This run uses the ASAP7 PDK with modified .lib files. The gates' delay, capacitance and power values were changed, so the results differ from those of the original ASAP7. The other PDK files (.lef, .gds, wire RC) are unchanged.

File: src/rtl/ds_link_pkg.sv
// rtl/ds_link_pkg.sv - shared Data/Strobe link types, character sizes and parity helper
package ds_link_pkg;

  typedef enum logic [1:0] {PARITY, FLAG, DATA} ds_state_e;

  localparam logic [3:0] CTRL_BITS = 4'd2;
  localparam logic [3:0] DATA_BITS = 4'd8;

  // Odd parity over the previous character's data bits, this parity bit and this flag.
  function automatic logic parity_ok(input logic p, input logic flag, input logic acc);
    return p ^ flag ^ acc;
  endfunction

endpackage

File: src/rtl/ds_bit_recover.sv
// rtl/ds_bit_recover.sv - D/S synchronizer and transition detector producing one bit per event
module ds_bit_recover #(
  parameter int SYNC_STAGES = 2
) (
  input  logic clk,
  input  logic rst_n,
  input  logic d,
  input  logic s,
  output logic bit_evt,
  output logic bit_val,
  output logic code_err
);

  logic [SYNC_STAGES-1:0] d_sync;
  logic [SYNC_STAGES-1:0] s_sync;
  logic                   dq;
  logic                   sq;
  logic                   d_chg;
  logic                   s_chg;

  always_ff @(posedge clk or negedge rst_n) begin
    if (!rst_n) begin
      d_sync <= '0;
      s_sync <= '0;
      dq     <= 1'b0;
      sq     <= 1'b0;
    end else begin
      d_sync <= {d_sync[SYNC_STAGES-2:0], d};
      s_sync <= {s_sync[SYNC_STAGES-2:0], s};
      dq     <= d_sync[SYNC_STAGES-1];
      sq     <= s_sync[SYNC_STAGES-1];
    end
  end

  assign d_chg    = d_sync[SYNC_STAGES-1] ^ dq;
  assign s_chg    = s_sync[SYNC_STAGES-1] ^ sq;
  assign bit_evt  = d_chg ^ s_chg;
  assign code_err = d_chg & s_chg;
  assign bit_val  = d_sync[SYNC_STAGES-1];

endmodule

File: src/rtl/ds_rx_top.sv
// rtl/ds_rx_top.sv - Data/Strobe receiver: deframer, parity check, holding register (RX_DISCONNECT_EN adds idle disconnect)
module ds_rx_top
  import ds_link_pkg::*;
#(
  parameter int SYNC_STAGES = 2
`ifdef RX_DISCONNECT_EN
  ,
  parameter int DISC_CYCLES = 64
`endif
) (
  input  logic       rxClk,
  input  logic       rxReset_n,
  input  logic       d,
  input  logic       s,
  output logic [7:0] dat_o,
  output logic       lchar_o,
  output logic       valid_o,
  input  logic       ready_i,
  output logic       parity_err_o,
  output logic       code_err_o,
  output logic       overrun_o
`ifdef RX_DISCONNECT_EN
  ,
  output logic       disc_o
`endif
);

  logic       bit_evt;
  logic       bit_val;
  logic       code_err;
  logic       ev;
  logic       disc_hit;
  ds_state_e  state_q;
  ds_state_e  state_d;
  logic       p_q;
  logic       flag_q;
  logic       acc_q;
  logic [7:0] sh_q;
  logic [3:0] n_q;
  logic       commit_q;
  logic [3:0] len;
  logic       last_bit;

  ds_bit_recover #(.SYNC_STAGES(SYNC_STAGES)) u_bit_recover (
    .clk      (rxClk),
    .rst_n    (rxReset_n),
    .d        (d),
    .s        (s),
    .bit_evt  (bit_evt),
    .bit_val  (bit_val),
    .code_err (code_err)
  );

`ifdef RX_DISCONNECT_EN
  localparam int DW = $clog2(DISC_CYCLES + 1);
  logic [DW-1:0] idle_q;
  logic          armed_q;

  // The counter only arms after the first bit so a quiet line out of reset is not a disconnect.
  assign disc_hit = armed_q && !disc_o && !bit_evt && (idle_q == DW'(DISC_CYCLES - 1));
  assign ev       = bit_evt && !disc_o;

  always_ff @(posedge rxClk or negedge rxReset_n) begin
    if (!rxReset_n) begin
      idle_q  <= '0;
      armed_q <= 1'b0;
      disc_o  <= 1'b0;
    end else begin
      if (bit_evt) begin
        idle_q  <= '0;
        armed_q <= 1'b1;
      end else if (armed_q && idle_q != DW'(DISC_CYCLES)) begin
        idle_q <= idle_q + 1'b1;
      end
      if (disc_hit) disc_o <= 1'b1;
    end
  end
`else
  assign disc_hit = 1'b0;
  assign ev       = bit_evt;
`endif

  assign len      = flag_q ? CTRL_BITS : DATA_BITS;
  assign last_bit = (n_q == len - 4'd1);

  always_ff @(posedge rxClk or negedge rxReset_n) begin
    if (!rxReset_n) state_q <= PARITY;
    else            state_q <= state_d;
  end

  always_comb begin
    state_d = state_q;
    if (code_err || disc_hit) begin
      state_d = PARITY;
    end else if (ev) begin
      case (state_q)
        PARITY:  state_d = FLAG;
        FLAG:    state_d = DATA;
        DATA:    if (last_bit) state_d = PARITY;
        default: state_d = PARITY;
      endcase
    end
  end

  always_ff @(posedge rxClk or negedge rxReset_n) begin
    if (!rxReset_n) begin
      p_q          <= 1'b0;
      flag_q       <= 1'b0;
      acc_q        <= 1'b0;
      sh_q         <= '0;
      n_q          <= '0;
      commit_q     <= 1'b0;
      parity_err_o <= 1'b0;
      code_err_o   <= 1'b0;
    end else begin
      parity_err_o <= 1'b0;
      code_err_o   <= code_err;
      commit_q     <= 1'b0;
      if (disc_hit) begin
        acc_q <= 1'b0;
      end else if (ev) begin
        case (state_q)
          PARITY: p_q <= bit_val;
          FLAG: begin
            flag_q       <= bit_val;
            parity_err_o <= !parity_ok(p_q, bit_val, acc_q);
            acc_q        <= 1'b0;
            n_q          <= '0;
            sh_q         <= '0;
          end
          DATA: begin
            sh_q[n_q[2:0]] <= bit_val;
            acc_q          <= acc_q ^ bit_val;
            n_q            <= n_q + 4'd1;
            commit_q       <= last_bit;
          end
          default: ;
        endcase
      end
    end
  end

  // Commit is one cycle behind the last data bit so sh_q already holds it.
  always_ff @(posedge rxClk or negedge rxReset_n) begin
    if (!rxReset_n) begin
      dat_o     <= '0;
      lchar_o   <= 1'b0;
      valid_o   <= 1'b0;
      overrun_o <= 1'b0;
    end else if (commit_q) begin
      dat_o   <= flag_q ? {6'b0, sh_q[1:0]} : sh_q;
      lchar_o <= flag_q;
      valid_o <= 1'b1;
      if (valid_o && !ready_i) overrun_o <= 1'b1;
    end else if (valid_o && ready_i) begin
      valid_o <= 1'b0;
    end
  end

endmodule

File: config.mk
export PLATFORM = asap7
export DESIGN_NAME = ds_rx_top
export DESIGN_NICKNAME = d
export VERILOG_FILES = /design/src/rtl/ds_link_pkg.sv /design/src/rtl/ds_bit_recover.sv /design/src/rtl/ds_rx_top.sv
export SDC_FILE = /design/constraint.sdc
export NUM_CORES = 1
export LEC_CHECK = 0
export BC_NLDM_LIB_FILES = /design/modified/asap7sc7p5t_AO_RVT_FF_nldm_211120.lib /design/modified/asap7sc7p5t_INVBUF_RVT_FF_nldm_220122.lib /design/modified/asap7sc7p5t_OA_RVT_FF_nldm_211120.lib /design/modified/asap7sc7p5t_SIMPLE_RVT_FF_nldm_211120.lib /design/modified/asap7sc7p5t_SEQ_RVT_FF_nldm_220123.lib
export BUFFER_PORTS_ARGS = -buffer_cell BUFx2_ASAP7_75t_R
export CAP_MARGIN = 5
export CORE_UTILIZATION = 35
export CORNER = BC
export CTS_CLUSTER_SIZE = 24
export DETAILED_ROUTE_END_ITERATION = 8
export PLACE_DENSITY = 0.64
export SLEW_MARGIN = 40
export SYNTH_ARGS = -nofsm -noshare
export SYNTH_HDL_FRONTEND = slang
export SYNTH_SLANG_ARGS = --single-unit
File: constraint.sdc
# times in ps, capacitances in fF
create_clock -name rxClk -period 210 [get_ports rxClk]
set_clock_uncertainty 20 [all_clocks]
set_input_delay 21 -clock rxClk [delete_from_list [all_inputs] [get_ports rxClk]]
set_output_delay 21 -clock rxClk [all_outputs]
set_load 10 [all_outputs]
File: asap7_excerpts/config.mk
# Some lines of asap7/config.mk
# A value set with ?= is a default, which the design's own settings replace.
export DONT_USE_CELLS          = *x1p*_ASAP7* *xp*_ASAP7*
export DONT_USE_CELLS          += SDF* ICG*
export MIN_ROUTING_LAYER       ?= M2
export MIN_CLK_ROUTING_LAYER   ?= M4
export MAX_ROUTING_LAYER       ?= M7
File: asap7_excerpts/tech.lef
# Some lines of asap7/lef/asap7_tech_1x_201209.lef
LAYER M2
  TYPE ROUTING ;
  DIRECTION HORIZONTAL ;
  WIDTH 0.018 ;
  PITCH 0.045 0.036 ;
END M2
LAYER M3
  TYPE ROUTING ;
  DIRECTION VERTICAL ;
  PITCH 0.036 ;
  WIDTH 0.018 ;
END M3
LAYER M4
  TYPE ROUTING ;
  DIRECTION HORIZONTAL ;
  PITCH 0.048 ;
  WIDTH 0.024 ;
END M4
LAYER M5
  TYPE ROUTING ;
  DIRECTION VERTICAL ;
  PITCH 0.048 ;
  WIDTH 0.024 ;
END M5
LAYER M6
  TYPE ROUTING ;
  DIRECTION HORIZONTAL ;
  PITCH 0.064 ;
  WIDTH 0.032 ;
END M6
LAYER M7
  TYPE ROUTING ;
  DIRECTION VERTICAL ;
  PITCH 0.064 ;
  WIDTH 0.032 ;
  TYPE ROUTING ;
  DIRECTION VERTICAL ;
END M7
# Some lines of asap7/lef/asap7sc7p5t_28_R_1x_220121a.lef
SITE asap7sc7p5t
  CLASS CORE ;
  SIZE 0.054 BY 0.270 ;
END asap7sc7p5t
File: asap7_excerpts/setRC.tcl
# Some lines of asap7/setRC.tcl
# kohm/um and fF/um, for estimates until the routed wires are extracted.
set_layer_rc -layer M2 -resistance 4.62311E-02 -capacitance 1.84542E-01
set_layer_rc -layer M3 -resistance 3.63251E-02 -capacitance 1.53955E-01
set_layer_rc -layer M4 -resistance 2.03083E-02 -capacitance 1.89434E-01
set_layer_rc -layer M5 -resistance 1.93005E-02 -capacitance 1.71593E-01
set_layer_rc -layer M6 -resistance 1.18619E-02 -capacitance 1.76146E-01
set_layer_rc -layer M7 -resistance 1.25311E-02 -capacitance 1.47030E-01
set_wire_rc -signal -resistance 3.23151E-02 -capacitance 1.73323E-01
set_wire_rc -clock -resistance 5.13971E-02 -capacitance 1.44549E-01
File: asap7_excerpts/modified/cells.lib
/* modified .lib (not the original values) */
/* An excerpt, not the whole library; the values are the modified ones that the flow read. Cells:
   for some kinds of gate, the type with the most total area after synthesis of the first run. Some
   cells of the worst setup path after synthesis of the first run are included. Some of that path's
   arcs have their delay table, with only the index points near the path's slews and loads. Of an
   arc's conditions, only those that set its delay on the path are kept. The other tables are
   samples, cut to their first index points. All files have the units and conditions of the first.
   Other cells, attributes and tables are omitted. */
/* /design/modified/asap7sc7p5t_AO_RVT_FF_nldm_211120.lib (modified) */
library (asap7sc7p5t_AO_RVT_FF_nldm_211120) {
  delay_model : table_lookup;
  capacitive_load_unit (1,ff);
  leakage_power_unit : "1pW";
  time_unit : "1ps";
  voltage_unit : "1V";
  input_threshold_pct_fall : 50;
  input_threshold_pct_rise : 50;
  nom_voltage : 0.77;
  output_threshold_pct_fall : 50;
  output_threshold_pct_rise : 50;
  slew_lower_threshold_pct_fall : 10;
  slew_lower_threshold_pct_rise : 10;
  slew_upper_threshold_pct_fall : 90;
  slew_upper_threshold_pct_rise : 90;
  lu_table_template (delay_template_7x7_x1) {
    variable_1 : input_net_transition;
    variable_2 : total_output_net_capacitance;
  }
  cell (AOI21x1_ASAP7_75t_R) {
    area : 0.11664;
    leakage_power () {
      value : 67.8658;
    }
    pin (Y) {
      direction : output;
      function : "(!A1 * !B) + (!A2 * !B)";
      max_capacitance : 23.04;
      timing () {
        related_pin : "A1";
        timing_sense : negative_unate;
        timing_type : combinational;
        cell_rise (delay_template_7x7_x1) {
          index_1 ("5, 10, 20");
          index_2 ("0.36, 0.72");
          values ( \
            "5.61005, 6.58411", \
            "6.49385, 7.5767", \
            "7.70303, 8.94988" \
          );
        }
      }
    }
    pin (A1) {
      direction : input;
      capacitance : 1.14061;
      rise_capacitance : 1.12542;
      fall_capacitance : 1.14061;
    }
    pin (A2) {
      direction : input;
      capacitance : 1.00259;
      rise_capacitance : 1.00173;
      fall_capacitance : 1.00259;
    }
    pin (B) {
      direction : input;
      capacitance : 1.14229;
      rise_capacitance : 1.14229;
      fall_capacitance : 1.14;
    }
  }
}
/* /design/modified/asap7sc7p5t_INVBUF_RVT_FF_nldm_220122.lib (modified) */
library (asap7sc7p5t_INVBUF_RVT_FF_nldm_211120) {
  lu_table_template (delay_template_7x7_x1) {
    variable_1 : input_net_transition;
    variable_2 : total_output_net_capacitance;
  }
  cell (BUFx2_ASAP7_75t_R) {
    area : 0.0729;
    leakage_power () {
      value : 54.7965;
    }
    pin (Y) {
      direction : output;
      function : "A";
      max_capacitance : 92.16;
    }
    pin (A) {
      direction : input;
      capacitance : 0.594353;
      rise_capacitance : 0.594353;
      fall_capacitance : 0.594007;
    }
  }
  cell (BUFx3_ASAP7_75t_R) {
    area : 0.08748;
    pin (Y) {
      direction : output;
      function : "A";
      max_capacitance : 92.16;
      timing () {
        related_pin : "A";
        timing_sense : positive_unate;
        timing_type : combinational;
        cell_fall (delay_template_7x7_x1) {
          index_1 ("5, 10");
          index_2 ("5.76, 11.52");
          values ( \
            "14.3568, 18.5308", \
            "15.756, 19.9317" \
          );
        }
      }
    }
    pin (A) {
      direction : input;
      capacitance : 0.714318;
      rise_capacitance : 0.714167;
      fall_capacitance : 0.714318;
    }
  }
  cell (INVx1_ASAP7_75t_R) {
    area : 0.04374;
    leakage_power () {
      value : 19.5697;
    }
    pin (Y) {
      direction : output;
      function : "!A";
      max_capacitance : 46.08;
      timing () {
        related_pin : "A";
        timing_sense : negative_unate;
        timing_type : combinational;
        cell_rise (delay_template_7x7_x1) {
          index_1 ("5, 10");
          index_2 ("0.72, 1.44, 2.88");
          values ( \
            "3.55216, 4.90282, 7.54763", \
            "4.56302, 6.05296, 8.68586" \
          );
        }
      }
    }
    pin (A) {
      direction : input;
      capacitance : 0.478601;
      rise_capacitance : 0.478575;
      fall_capacitance : 0.478601;
    }
  }
}
/* /design/modified/asap7sc7p5t_OA_RVT_FF_nldm_211120.lib (modified) */
library (asap7sc7p5t_OA_RVT_FF_nldm_211120) {
  lu_table_template (delay_template_7x7_x1) {
    variable_1 : input_net_transition;
    variable_2 : total_output_net_capacitance;
  }
  power_lut_template (power_template_7x7_x1) {
    variable_1 : input_transition_time;
    variable_2 : total_output_net_capacitance;
  }
  cell (OAI22x1_ASAP7_75t_R) {
    area : 0.1458;
    leakage_power () {
      value : 60.039;
    }
    pin (Y) {
      direction : output;
      function : "(!A1 * !A2) + (!B1 * !B2)";
      max_capacitance : 46.08;
      timing () {
        related_pin : "B1";
        timing_sense : negative_unate;
        timing_type : combinational;
        when : "(A1 * A2 * !B2)";
        cell_rise (delay_template_7x7_x1) {
          index_1 ("5, 10, 20, 40");
          index_2 ("0.72, 1.44, 2.88");
          values ( \
            "4.81198, 5.8026, 7.768", \
            "5.43462, 6.4306, 8.40612", \
            "6.51047, 7.61361, 9.63604", \
            "8.10587, 9.43071, 11.7962" \
          );
        }
      }
      internal_power () {
        related_pin : "B2";
        when : "(!A1 * A2 * !B1)";
        rise_power (power_template_7x7_x1) {
          index_1 ("5, 10, 20");
          index_2 ("0.72, 1.44");
          values ( \
            "0.741015, 0.742982", \
            "0.728317, 0.728924", \
            "0.726026, 0.727499" \
          );
        }
      }
    }
    pin (A1) {
      direction : input;
      capacitance : 0.814395;
      rise_capacitance : 0.803277;
      fall_capacitance : 0.814395;
    }
    pin (A2) {
      direction : input;
      capacitance : 0.907929;
      rise_capacitance : 0.907929;
      fall_capacitance : 0.907276;
    }
    pin (B1) {
      direction : input;
      capacitance : 0.750985;
      rise_capacitance : 0.750047;
      fall_capacitance : 0.750985;
    }
    pin (B2) {
      direction : input;
      capacitance : 0.849497;
      rise_capacitance : 0.849497;
      fall_capacitance : 0.838311;
    }
  }
}
/* /design/modified/asap7sc7p5t_SIMPLE_RVT_FF_nldm_211120.lib (modified) */
library (asap7sc7p5t_SIMPLE_RVT_FF_nldm_250407) {
  lu_table_template (delay_template_7x7) {
    variable_1 : input_net_transition;
    variable_2 : total_output_net_capacitance;
  }
  power_lut_template (power_template_7x7) {
    variable_1 : input_transition_time;
    variable_2 : total_output_net_capacitance;
  }
  cell (AND3x1_ASAP7_75t_R) {
    area : 0.08748;
    cell_leakage_power : 63.1927;
    leakage_power () {
      value : 63.1927;
    }
    pin (Y) {
      direction : output;
      function : "(A * B * C)";
      max_capacitance : 46.08;
      timing () {
        related_pin : "A";
        timing_sense : positive_unate;
        timing_type : combinational;
        cell_rise (delay_template_7x7) {
          index_1 ("5, 10");
          index_2 ("0.72, 1.44, 2.88");
          values ( \
            "15.7137, 18.2676, 22.6285", \
            "16.9664, 19.5061, 23.8603" \
          );
        }
      }
    }
    pin (A) {
      direction : input;
      capacitance : 0.470392;
      rise_capacitance : 0.469744;
      fall_capacitance : 0.470392;
    }
    pin (B) {
      direction : input;
      capacitance : 0.440962;
      rise_capacitance : 0.440962;
      fall_capacitance : 0.432919;
    }
    pin (C) {
      direction : input;
      capacitance : 0.4647;
      rise_capacitance : 0.4647;
      fall_capacitance : 0.456104;
    }
  }
  cell (NAND2x1_ASAP7_75t_R) {
    area : 0.08748;
    cell_leakage_power : 41.623;
    leakage_power () {
      value : 41.623;
    }
    pin (Y) {
      direction : output;
      function : "(!A) + (!B)";
      max_capacitance : 46.08;
      timing () {
        related_pin : "A";
        timing_sense : negative_unate;
        timing_type : combinational;
        cell_rise (delay_template_7x7) {
          index_1 ("5, 10");
          index_2 ("0.72, 1.44, 2.88");
          values ( \
            "7.91004, 9.95234, 13.9223", \
            "9.58186, 11.6364, 15.6333" \
          );
        }
      }
    }
    pin (A) {
      direction : input;
      capacitance : 0.809235;
      rise_capacitance : 0.809235;
      fall_capacitance : 0.783983;
    }
    pin (B) {
      direction : input;
      capacitance : 0.810412;
      rise_capacitance : 0.809205;
      fall_capacitance : 0.810412;
    }
  }
  cell (NOR2x1_ASAP7_75t_R) {
    area : 0.08748;
    cell_leakage_power : 49.084;
    leakage_power () {
      value : 49.084;
    }
    pin (Y) {
      direction : output;
      function : "(!A * !B)";
      max_capacitance : 46.08;
      timing () {
        related_pin : "A";
        timing_sense : negative_unate;
        timing_type : combinational;
        cell_rise (delay_template_7x7) {
          index_1 ("5, 10");
          index_2 ("0.72, 1.44, 2.88");
          values ( \
            "4.46188, 5.70414, 8.13384", \
            "5.26333, 6.54524, 8.9871" \
          );
        }
      }
    }
    pin (A) {
      direction : input;
      capacitance : 0.849763;
      rise_capacitance : 0.821145;
      fall_capacitance : 0.849763;
    }
    pin (B) {
      direction : input;
      capacitance : 0.861268;
      rise_capacitance : 0.861268;
      fall_capacitance : 0.859739;
    }
  }
  cell (OR3x1_ASAP7_75t_R) {
    area : 0.08748;
    cell_leakage_power : 40.7718;
    leakage_power () {
      value : 40.7718;
    }
    pin (Y) {
      direction : output;
      function : "(A) + (B) + (C)";
      max_capacitance : 46.08;
      timing () {
        related_pin : "C";
        timing_sense : positive_unate;
        timing_type : combinational;
        cell_fall (delay_template_7x7) {
          index_1 ("5, 10");
          index_2 ("0.72, 1.44, 2.88");
          values ( \
            "13.0337, 14.728, 17.5392", \
            "13.6175, 15.3111, 18.1215" \
          );
        }
      }
      internal_power () {
        related_pin : "C";
        rise_power (power_template_7x7) {
          index_1 ("5, 10");
          index_2 ("0.72, 1.44, 2.88");
          values ( \
            "0.432085, 0.446225, 0.45783", \
            "0.421328, 0.432572, 0.445889" \
          );
        }
      }
    }
    pin (A) {
      direction : input;
      capacitance : 0.562178;
      rise_capacitance : 0.562178;
      fall_capacitance : 0.561122;
    }
    pin (B) {
      direction : input;
      capacitance : 0.527341;
      rise_capacitance : 0.517256;
      fall_capacitance : 0.527341;
    }
    pin (C) {
      direction : input;
      capacitance : 0.55579;
      rise_capacitance : 0.54452;
      fall_capacitance : 0.55579;
    }
  }
  cell (TIEHIx1_ASAP7_75t_R) {
    area : 0.04374;
    cell_leakage_power : 0.518908;
    leakage_power () {
      value : 0.518908;
    }
    pin (H) {
      direction : output;
      function : "1";
    }
  }
  cell (XNOR2x1_ASAP7_75t_R) {
    area : 0.17496;
    pin (Y) {
      direction : output;
      function : "(A * B) + (!A * !B)";
      max_capacitance : 46.08;
      timing () {
        related_pin : "A";
        timing_sense : positive_unate;
        timing_type : combinational;
        when : "B";
        cell_rise (delay_template_7x7) {
          index_1 ("20, 40, 80");
          index_2 ("2.88, 5.76");
          values ( \
            "16.2114, 19.3286", \
            "18.9655, 22.1312", \
            "22.6998, 25.894" \
          );
        }
      }
    }
    pin (A) {
      direction : input;
      capacitance : 1.68122;
      rise_capacitance : 1.63658;
      fall_capacitance : 1.68122;
    }
    pin (B) {
      direction : input;
      capacitance : 1.69924;
      rise_capacitance : 1.68495;
      fall_capacitance : 1.69924;
    }
  }
  cell (XNOR2x2_ASAP7_75t_R) {
    area : 0.16038;
    cell_leakage_power : 100.337;
    leakage_power () {
      value : 100.337;
    }
    pin (Y) {
      direction : output;
      function : "(A * B) + (!A * !B)";
      max_capacitance : 92.16;
      timing () {
        related_pin : "B";
        timing_sense : negative_unate;
        timing_type : combinational;
        when : "!A";
        cell_fall (delay_template_7x7) {
          index_1 ("20, 40");
          index_2 ("2.88, 5.76");
          values ( \
            "22.0907, 25.2005", \
            "24.0027, 27.0858" \
          );
        }
      }
    }
    pin (A) {
      direction : input;
      capacitance : 1.08224;
      rise_capacitance : 1.07583;
      fall_capacitance : 1.08224;
    }
    pin (B) {
      direction : input;
      capacitance : 1.01434;
      rise_capacitance : 1.01434;
      fall_capacitance : 0.918217;
    }
  }
}
/* /design/modified/asap7sc7p5t_SEQ_RVT_FF_nldm_220123.lib (modified) */
library (asap7sc7p5t_SEQ_RVT_FF_nldm_220123) {
  lu_table_template (delay_template_7x7) {
    variable_1 : input_net_transition;
    variable_2 : total_output_net_capacitance;
  }
  power_lut_template (passive_power_template_7x1) {
    variable_1 : input_transition_time;
  }
  cell (DFFASRHQNx1_ASAP7_75t_R) {
    area : 0.37908;
    leakage_power () {
      value : 181.137;
    }
    pin (QN) {
      direction : output;
      function : "IQN";
      max_capacitance : 46.08;
      timing () {
        related_pin : "CLK";
        timing_sense : non_unate;
        timing_type : rising_edge;
        cell_rise (delay_template_7x7) {
          index_1 ("5, 10, 20");
          index_2 ("1.44, 2.88, 5.76");
          values ( \
            "23.476, 26.8571, 32.4704", \
            "24.3606, 27.7434, 33.3555", \
            "25.9313, 29.3138, 34.9277" \
          );
        }
      }
    }
    pin (CLK) {
      direction : input;
      capacitance : 0.427679;
      rise_capacitance : 0.427679;
      fall_capacitance : 0.427514;
      internal_power () {
        when : "(!D * !RESETN * !SETN * !QN)";
        rise_power (passive_power_template_7x1) {
          index_1 ("5, 10");
          values ( \
            "0.44154, 0.435151" \
          );
        }
      }
    }
    pin (D) {
      direction : input;
      capacitance : 0.529915;
      rise_capacitance : 0.529915;
      fall_capacitance : 0.527434;
    }
    pin (RESETN) {
      direction : input;
      capacitance : 0.682473;
      rise_capacitance : 0.682473;
      fall_capacitance : 0.680258;
    }
    pin (SETN) {
      direction : input;
      capacitance : 0.989791;
      rise_capacitance : 0.987793;
      fall_capacitance : 0.989791;
    }
    ff (IQN,IQNN) {
      clear : "!SETN";
      clocked_on : "CLK";
      next_state : "!D";
      preset : "!RESETN";
    }
  }
}
(results with the modified .lib)
# Use of the excerpt's cells after synthesis of the first run
# cell_type n area_um2
set synth_cells_by_type {}
lappend synth_cells_by_type {DFFASRHQNx1 37 14.026}
lappend synth_cells_by_type {OR3x1 17 1.487}
lappend synth_cells_by_type {OAI22x1 10 1.458}
lappend synth_cells_by_type {INVx1 27 1.181}
lappend synth_cells_by_type {AND3x1 9 0.787}
lappend synth_cells_by_type {NAND2x1 9 0.787}
lappend synth_cells_by_type {BUFx2 10 0.729}
lappend synth_cells_by_type {XNOR2x2 3 0.481}
lappend synth_cells_by_type {NOR2x1 4 0.350}
lappend synth_cells_by_type {XNOR2x1 2 0.350}
lappend synth_cells_by_type {AOI21x1 2 0.233}
lappend synth_cells_by_type {BUFx3 1 0.087}
lappend synth_cells_by_type {TIEHIx1 1 0.044}
lappend synth_cells_by_type {{types not in the excerpt (12)} 38 4.243}
lappend synth_cells_by_type {{all cells} 170 26.244}

# Worst setup path after synthesis of the first run, arc by arc
# OpenSTA, ideal clock, no wires.
dict set report synth_launch {
  kind {register -> register}
  launch_clk_at_ps 0.0
}
# cell_type arc edges input_slew_ps load_cap_fF arc_delay_ps
set synth_path_arcs {}
lappend synth_path_arcs {DFFASRHQNx1 {CLK -> QN} {rise -> rise} 0.0 4.13 28.4}
lappend synth_path_arcs {XNOR2x1 {A -> Y} {rise -> rise} 20.0 3.99 17.4}
lappend synth_path_arcs {XNOR2x2 {B -> Y} {rise -> fall} 22.0 3.17 22.6}
lappend synth_path_arcs {OR3x1 {C -> Y} {fall -> fall} 9.4 0.71 13.5}
lappend synth_path_arcs {BUFx3 {A -> Y} {fall -> fall} 5.7 6.45 15.1}
lappend synth_path_arcs {OAI22x1 {B1 -> Y} {fall -> rise} 12.1 0.53 5.4}
dict set report synth_capture {
  arrival_time_ps 102.4
  required_ps 181.5
  slack_ps 79.1
}

(results with the modified .lib)
==> results by group, run 1 <==
Worst setup path
  • FF-to-FF End: state_q[1]
  • CP max stage delay: 32 ps
  • Worst r2r src: u_bit_recover.d_sync[1]
  • CP Cell Sequence: XNOR2x1 -> XOR2x1 -> AND3x1 -> AO221x2
  • R2R Setup Slk: 66 ps
  • Startpoint Class: register
  • Worst Path Arrival: 148 ps
  • Critical Path End Type: register
  • Worst path bufs/invs: 0
  • Crit path max-delay cell type: DFFASRHQNx1
  • Worst Path Class, Setup: register to register
  • CP max FO: 15
  • Worst path required time: 214 ps
  • Crit-path leading delay family: XOR/XNOR gates
  • R2r worst-path depth: 4

Layout
  • Synth-to-layout area growth: 22.2%
  • Final nets: 244
  • Fill count: 384
  • Share of layout cells above drive strength 1: 0.288
  • Most common cell after layout, fill and taps aside: BUFx2
  • FF/Latch Area: 14.0 sq um
  • Multi-input gate area: 10.2 sq um
  • ANT cells: 0
  • Commonest cells after routing, fill and taps aside: BUFx2 (42), DFFASRHQNx1 (37), TIEHIx1 (37), INVx1 (28), OR3x1 (17)

Global route
  • Largest net degree at the start of global routing: 38
  • Vias in the first global route: 1,528
  • GRT Overall Usage: 0.0466
  • First-pass GRT wire length: 683 um
  • GRT overflow: 0

STA
  • TNS Setup: 0 ps
  • Final Hold Fails: 4
  • Endpoints failing setup: 0
  • Max Slew Vio Count: 0
  • Worst slew pin tran: 92.8 ps
  • Slew HR: 0.710
  • Final worst path period share: 0.686
  • Max Fclk: 6940 MHz
  • RSZ-0062 raised after global routing: false
  • Post-layout min period: 144 ps
  • Min Hold Slack: -1.17 ps

Routing
  • Wire length on M3: 209 um
  • Wirelength per Cell: 1.34 um
  • Vias: 1,692
  • Final ANT Viol Nets: 0
  • Initial DRC count: 25
  • WL M4: 31 um
  • First-pass DRT Iterations: 3
  • Wl on M2: 155 um
  • DRC viols: 0
  • WL final: 406 um
  • Vias per cell: 5.60

Floorplan
  • Die area: 114 sq um
  • Std-Cell Rows: 31
  • Initial Util: 0.365
  • I/O Pins: 18
  • Die Height: 10.7 um
  • Die W: 10.7 um
  • Core Area: 71.9 sq um

Synth
  • Yosys reg bits: 37
  • Post-synthesis cell count: 170
  • Sequential fraction of the synthesis area: 0.534
  • Synth Area per Inst: 0.154 sq um
  • Synth Cell Area: 26.2 sq um
  • Distinct cells, synth: 25
  • YS warnings: 1

Run status
  • Status: finished, violations left
  • Failing checks: hold timing

Pwr
  • Pwr Total: 1110 uW
  • Maximum vdd drop: 8.40 mV
  • Pwr/cell area: 34,600 nW/um^2
  • Static Leak: 0.0103 uW

Clock network
  • CTS clk-pin slew, worst paths: 19 ps
  • Worst-skew pair later-pin latency: 32 ps
  • Post-cts resize count: 0
  • Root Buffer: BUFx2
  • H-tree depth: 2
  • Max clock buf depth: 2
  • CTS buffer count: 5
  • CTS tree: done
  • Clock sink total: 37

Place
  • Port Buffers: 17
  • Post-detail-place hpwl: 284 um
  • Placer congestion estimate: 0.500

Run
  • Max cap viols: 0

Min path
  • Worst hold-check path type: input port to async pin
-- final cells by class --
class | instances | area share
tap | 62 | 0.0564
tie | 37 | 0.0505
multi-input combinational | 94 | 0.317
inverter | 27 | 0.0368
sequential | 37 | 0.437
timing repair buffer | 37 | 0.0841
clock buffer | 5 | 0.0114
clock inverter | 3 | 0.00591
-- logic make-up (layout without fill, tap and decap cells) --
kind of cell              after synthesis  in the layout  share of synthesized area
and+or+nand+nor                        49             49                      0.166
AOI/OAI and AO/OA                      38             38                      0.177
buffers and inverters                  38             72                     0.0761
DFF                                    37             37                      0.534
xor gates and xnor gates                7              7                     0.0444
other                                   1             37                    0.00167
-- registers in the layout (all words and copies together), names as in the netlist, 2 cells and up --
| name | flops |
|---|---|
| dat_o | 8 |
| sh_q | 8 |
| n_q | 4 |
| state_q | 2 |
| u_bit_recover.d_sync | 2 |
| u_bit_recover.s_sync | 2 |
-- through the flow --
stage / setup slack (ps) / cells / util / area, sq um / hold slack [ps]
after floorplan: 79.1 / 206 / - / 27.8 / -8.80
after global placement: 71.7 / 274 / 0.418 / 30.0 / -2.78
after detailed placement: 69.5 / 274 / 0.418 / 30.0 / -2.54
after CTS: 66.8 / 302 / 0.446 / 32.1 / 0.00980
after global routing: 62.2 / 302 / 0.446 / 32.1 / 0.132
final: 65.9 / 302 / 0.446 / 32.1 / -1.17
-- synthesized netlist by cell type --
library cell,n,area [sq um]
AND2x2,5,0.437
AND3x1,9,0.787
AND4x1,1,0.102
AO21x1,2,0.175
AO221x2,1,0.160
AOI21x1,2,0.233
BUFx2,10,0.729
BUFx3,1,0.0875
DFFASRHQNx1,37,14.0
INVx1,27,1.18
NAND2x1,9,0.787
NOR2x1,4,0.350
OA211x2,10,1.17
OA21x2,4,0.408
OAI21x1,9,1.05
OAI22x1,10,1.46
OR2x2,1,0.0875
OR3x1,17,1.49
OR4x1,2,0.204
OR5x1,1,0.117
TIEHIx1,1,0.0437
XNOR2x1,2,0.350
XNOR2x2,3,0.481
XOR2x1,1,0.175
XOR2x2,1,0.160
-- repair_timing --
action	in CTS	in global routing
hold buffers	20	0
setup buffers	0	0
endpoints found under the setup margin	0	0
endpoints found under the hold margin	49	0
-- worst max path at each step --
stage | slack (ps) | cells past startpoint | start | to
after global routing | 62 | 4 | u_bit_recover.d_sync[1] | state_q[1]
after floorplan | 79 | 5 | u_bit_recover.d_sync[1] | sh_q[6]
after global placement | 72 | 4 | u_bit_recover.d_sync[1] | state_q[1]
final | 66 | 4 | u_bit_recover.d_sync[1] | state_q[1]
after CTS | 67 | 4 | u_bit_recover.d_sync[1] | state_q[1]
after detailed placement | 69 | 4 | u_bit_recover.d_sync[1] | state_q[1]
-- power by group --
group	switching, uW	leakage (uW)	internal (uW)	total (uW)
logic	225	0.00625	297	522
clock network	78.3	0.000205	68.7	147
registers	65.4	0.00381	375	440
-- metal layers --
metal,share of wire,track usage,up-vias
M3,0.51,0.0925,58
M5,0.025,0.0158,0
M6,0,0,0
M1,-,-,661
M7,0,0,-
M2,0.38,0.101,959
M4,0.076,0.0191,14
(Power assumes the default switching activity.)
==> run 2, diff against run 1 <==
Clock period 210 ps to 145 ps, I/O delays scaled along.
(results with the modified .lib)
==> run 2 against run 1 <==
Compared with the run above:
- critical endpoint unchanged
- utilization rose by 0.93 points
- hold slack gained 1.2 ps
- the run now ends clean
- wire length rose by 2.7%
- via count shrank 0.35%
- sequential cell count unchanged
- combinational power grew 59%
- worst setup slack got worse by 60 ps
==> results by group, run 2 (same netlist as run 1, synthesis figures left out) <==
Run status
  • Status: finished clean

Routing
  • WL final: 417 um
  • Final ANT Viol Nets: 0
  • DRC viols: 0
  • First-pass DRT Iterations: 3
  • Initial DRC count: 40
  • WL M4: 29 um
  • Wl on M2: 155 um
  • Vias: 1,686
  • Wirelength per Cell: 1.35 um
  • Vias per cell: 5.44
  • Wire length on M3: 221 um

Pwr
  • Static Leak: 0.0107 uW
  • Psw: 540 uW
  • Power Internal: 1120 uW
  • Clock Power Share: 0.127
  • Comb pwr share: 0.499
  • Sequential Power Share: 0.374
  • Pwr/cell area: 50,800 nW/um^2
  • Sw Share: 0.324
  • Pwr Total: 1660 uW
  • Maximum vdd drop: 8.96 mV

Clock network
  • CTS clk-pin slew, worst paths: 19 ps
  • CTS buffer count: 5
  • Max clock buf depth: 2
  • Post-cts resize count: 0
  • Worst-skew pair later-pin latency: 32 ps
  • Postcts setup bufs: 0
  • Clock sink total: 37
  • CTS tree: done
  • H-tree depth: 2
  • Root Buffer: BUFx2
  • Hold-fix buffer count after cts: 22

Worst setup path
  • CP max FO: 10
  • Worst path required time: 150 ps
  • Setup crit start: u_bit_recover.d_sync[1]
  • Critical Path End Type: register
  • Startpoint Class: register
  • Worst r2r src: u_bit_recover.d_sync[1]
  • Worst Path Arrival: 144 ps
  • Worst Path Class, Setup: register to register

Min path
  • Worst hold-check path type: register to register
  • Min-delay src: sh_q[5]

Global route
  • M2 Use GR: 0.101
  • Vias in the first global route: 1,642
  • Global route hottest layer: M3
  • GR Util M3: 0.104
  • First-pass GRT wire length: 716 um
  • Largest net degree at the start of global routing: 38
  • GRT overflow: 0
  • GRT Overall Usage: 0.0489
  • GR M4 Demand/Resource: 0.0198

Layout
  • Synth-to-layout area growth: 24.7%
  • Final design utilization: 0.455
  • Non-Filler Cell Area, Final: 32.7 sq um
  • Share of layout cells above drive strength 1: 0.310
  • Commonest cells after routing, fill and taps aside: BUFx2 (44), DFFASRHQNx1 (37), TIEHIx1 (37), INVx1 (28), OR3x1 (17)
  • Final nets: 252
  • Registers with the most flip-flops: dat_o x8, sh_q x8, n_q x4
  • Most common cell after layout, fill and taps aside: BUFx2
  • ANT cells: 0

Place
  • Post-detail-place hpwl: 303 um
  • Placed instance area: 30.6 sq um
  • Port Buffers: 17
  • Placer congestion estimate: 0.511

Floorplan
  • Die Height: 10.7 um
  • I/O Pins: 18
  • Die W: 10.7 um
  • Core Area: 71.9 sq um
  • Die area: 114 sq um
  • Std-Cell Rows: 31
  • Initial Util: 0.365

STA
  • Endpoints failing setup: 0
  • Worst slew pin tran: 93.1 ps
  • Final worst path period share: 0.957
  • Post-layout min period: 139 ps
  • RSZ-0062 raised after global routing: false
  • Slew HR: 0.709
  • Final Hold Fails: 0
  • TNS Setup: 0 ps
  • Max Fclk: 7200 MHz
  • Max Slew Vio Count: 0

Run
  • Max cap viols: 0
## run 2: cell types whose count changed in the layout (fill, tap and decap cells not counted)
cell / before / now
BUFx3: 0 / 6
BUFx2: 42 / 44
## run 2: power groups by stage
| stage | Combinational, uW | Sequential (uW) | Clock [uW] |
|---|---|---|---|
| final | 830 | 622 | 212 |
| after global routing | 862 | 628 | 229 |
| after CTS | 834 | 622 | 218 |
| after detailed placement | 811 | 635 | 0 |
| after global placement | 809 | 633 | 0 |
| after floorplan | 756 | 613 | 0 |
## run 2: path summary, 6_finish.rpt
kind                         endpoint  slack, ps  depth (start not counted)
hold reg to reg               sh_q[5]       0.04                          1
setup / recovery           state_q[1]          6                          4
min in group asynchronous    dat_o[3]          3                          3
hold / removal                sh_q[5]       0.04                          1
max in group asynchronous      n_q[2]         80                          3
setup reg to reg           state_q[1]          6                          4
## run 2: routing by layer
metal  up-vias  part of all wire
M1         677                 -
M2         944              0.37
M3          54              0.53
M4          11             0.070
M5           0             0.024
M6           0                 0
M7           -                 0
## run 2: per-stage QoR
step	instances	hold slack, ps	setup WS (ps)
after floorplan	206	-15.3	14.1
after global placement	280	-2.79	11.1
after detailed placement	280	-2.30	7.36
after CTS	310	0.177	7.12
after global routing	310	1.38	3.10
final	310	0.0411	6.18
## run 2: worst max-delay path: stages (launching register included)
cell         delay, ps
DFFASRHQNx1         33
XNOR2x1             18
XOR2x1              22
AND3x1              22
AO221x2             16
## run 2: cell type report
type	count	area, sq um
fill	407	39.1
sequential	37	14.0
multi-input combinational	94	10.2
timing repair buffer	45	3.37
tap	62	1.81
tie	37	1.62
inverter	27	1.18
clock buffer	5	0.365
clock inverter	3	0.190
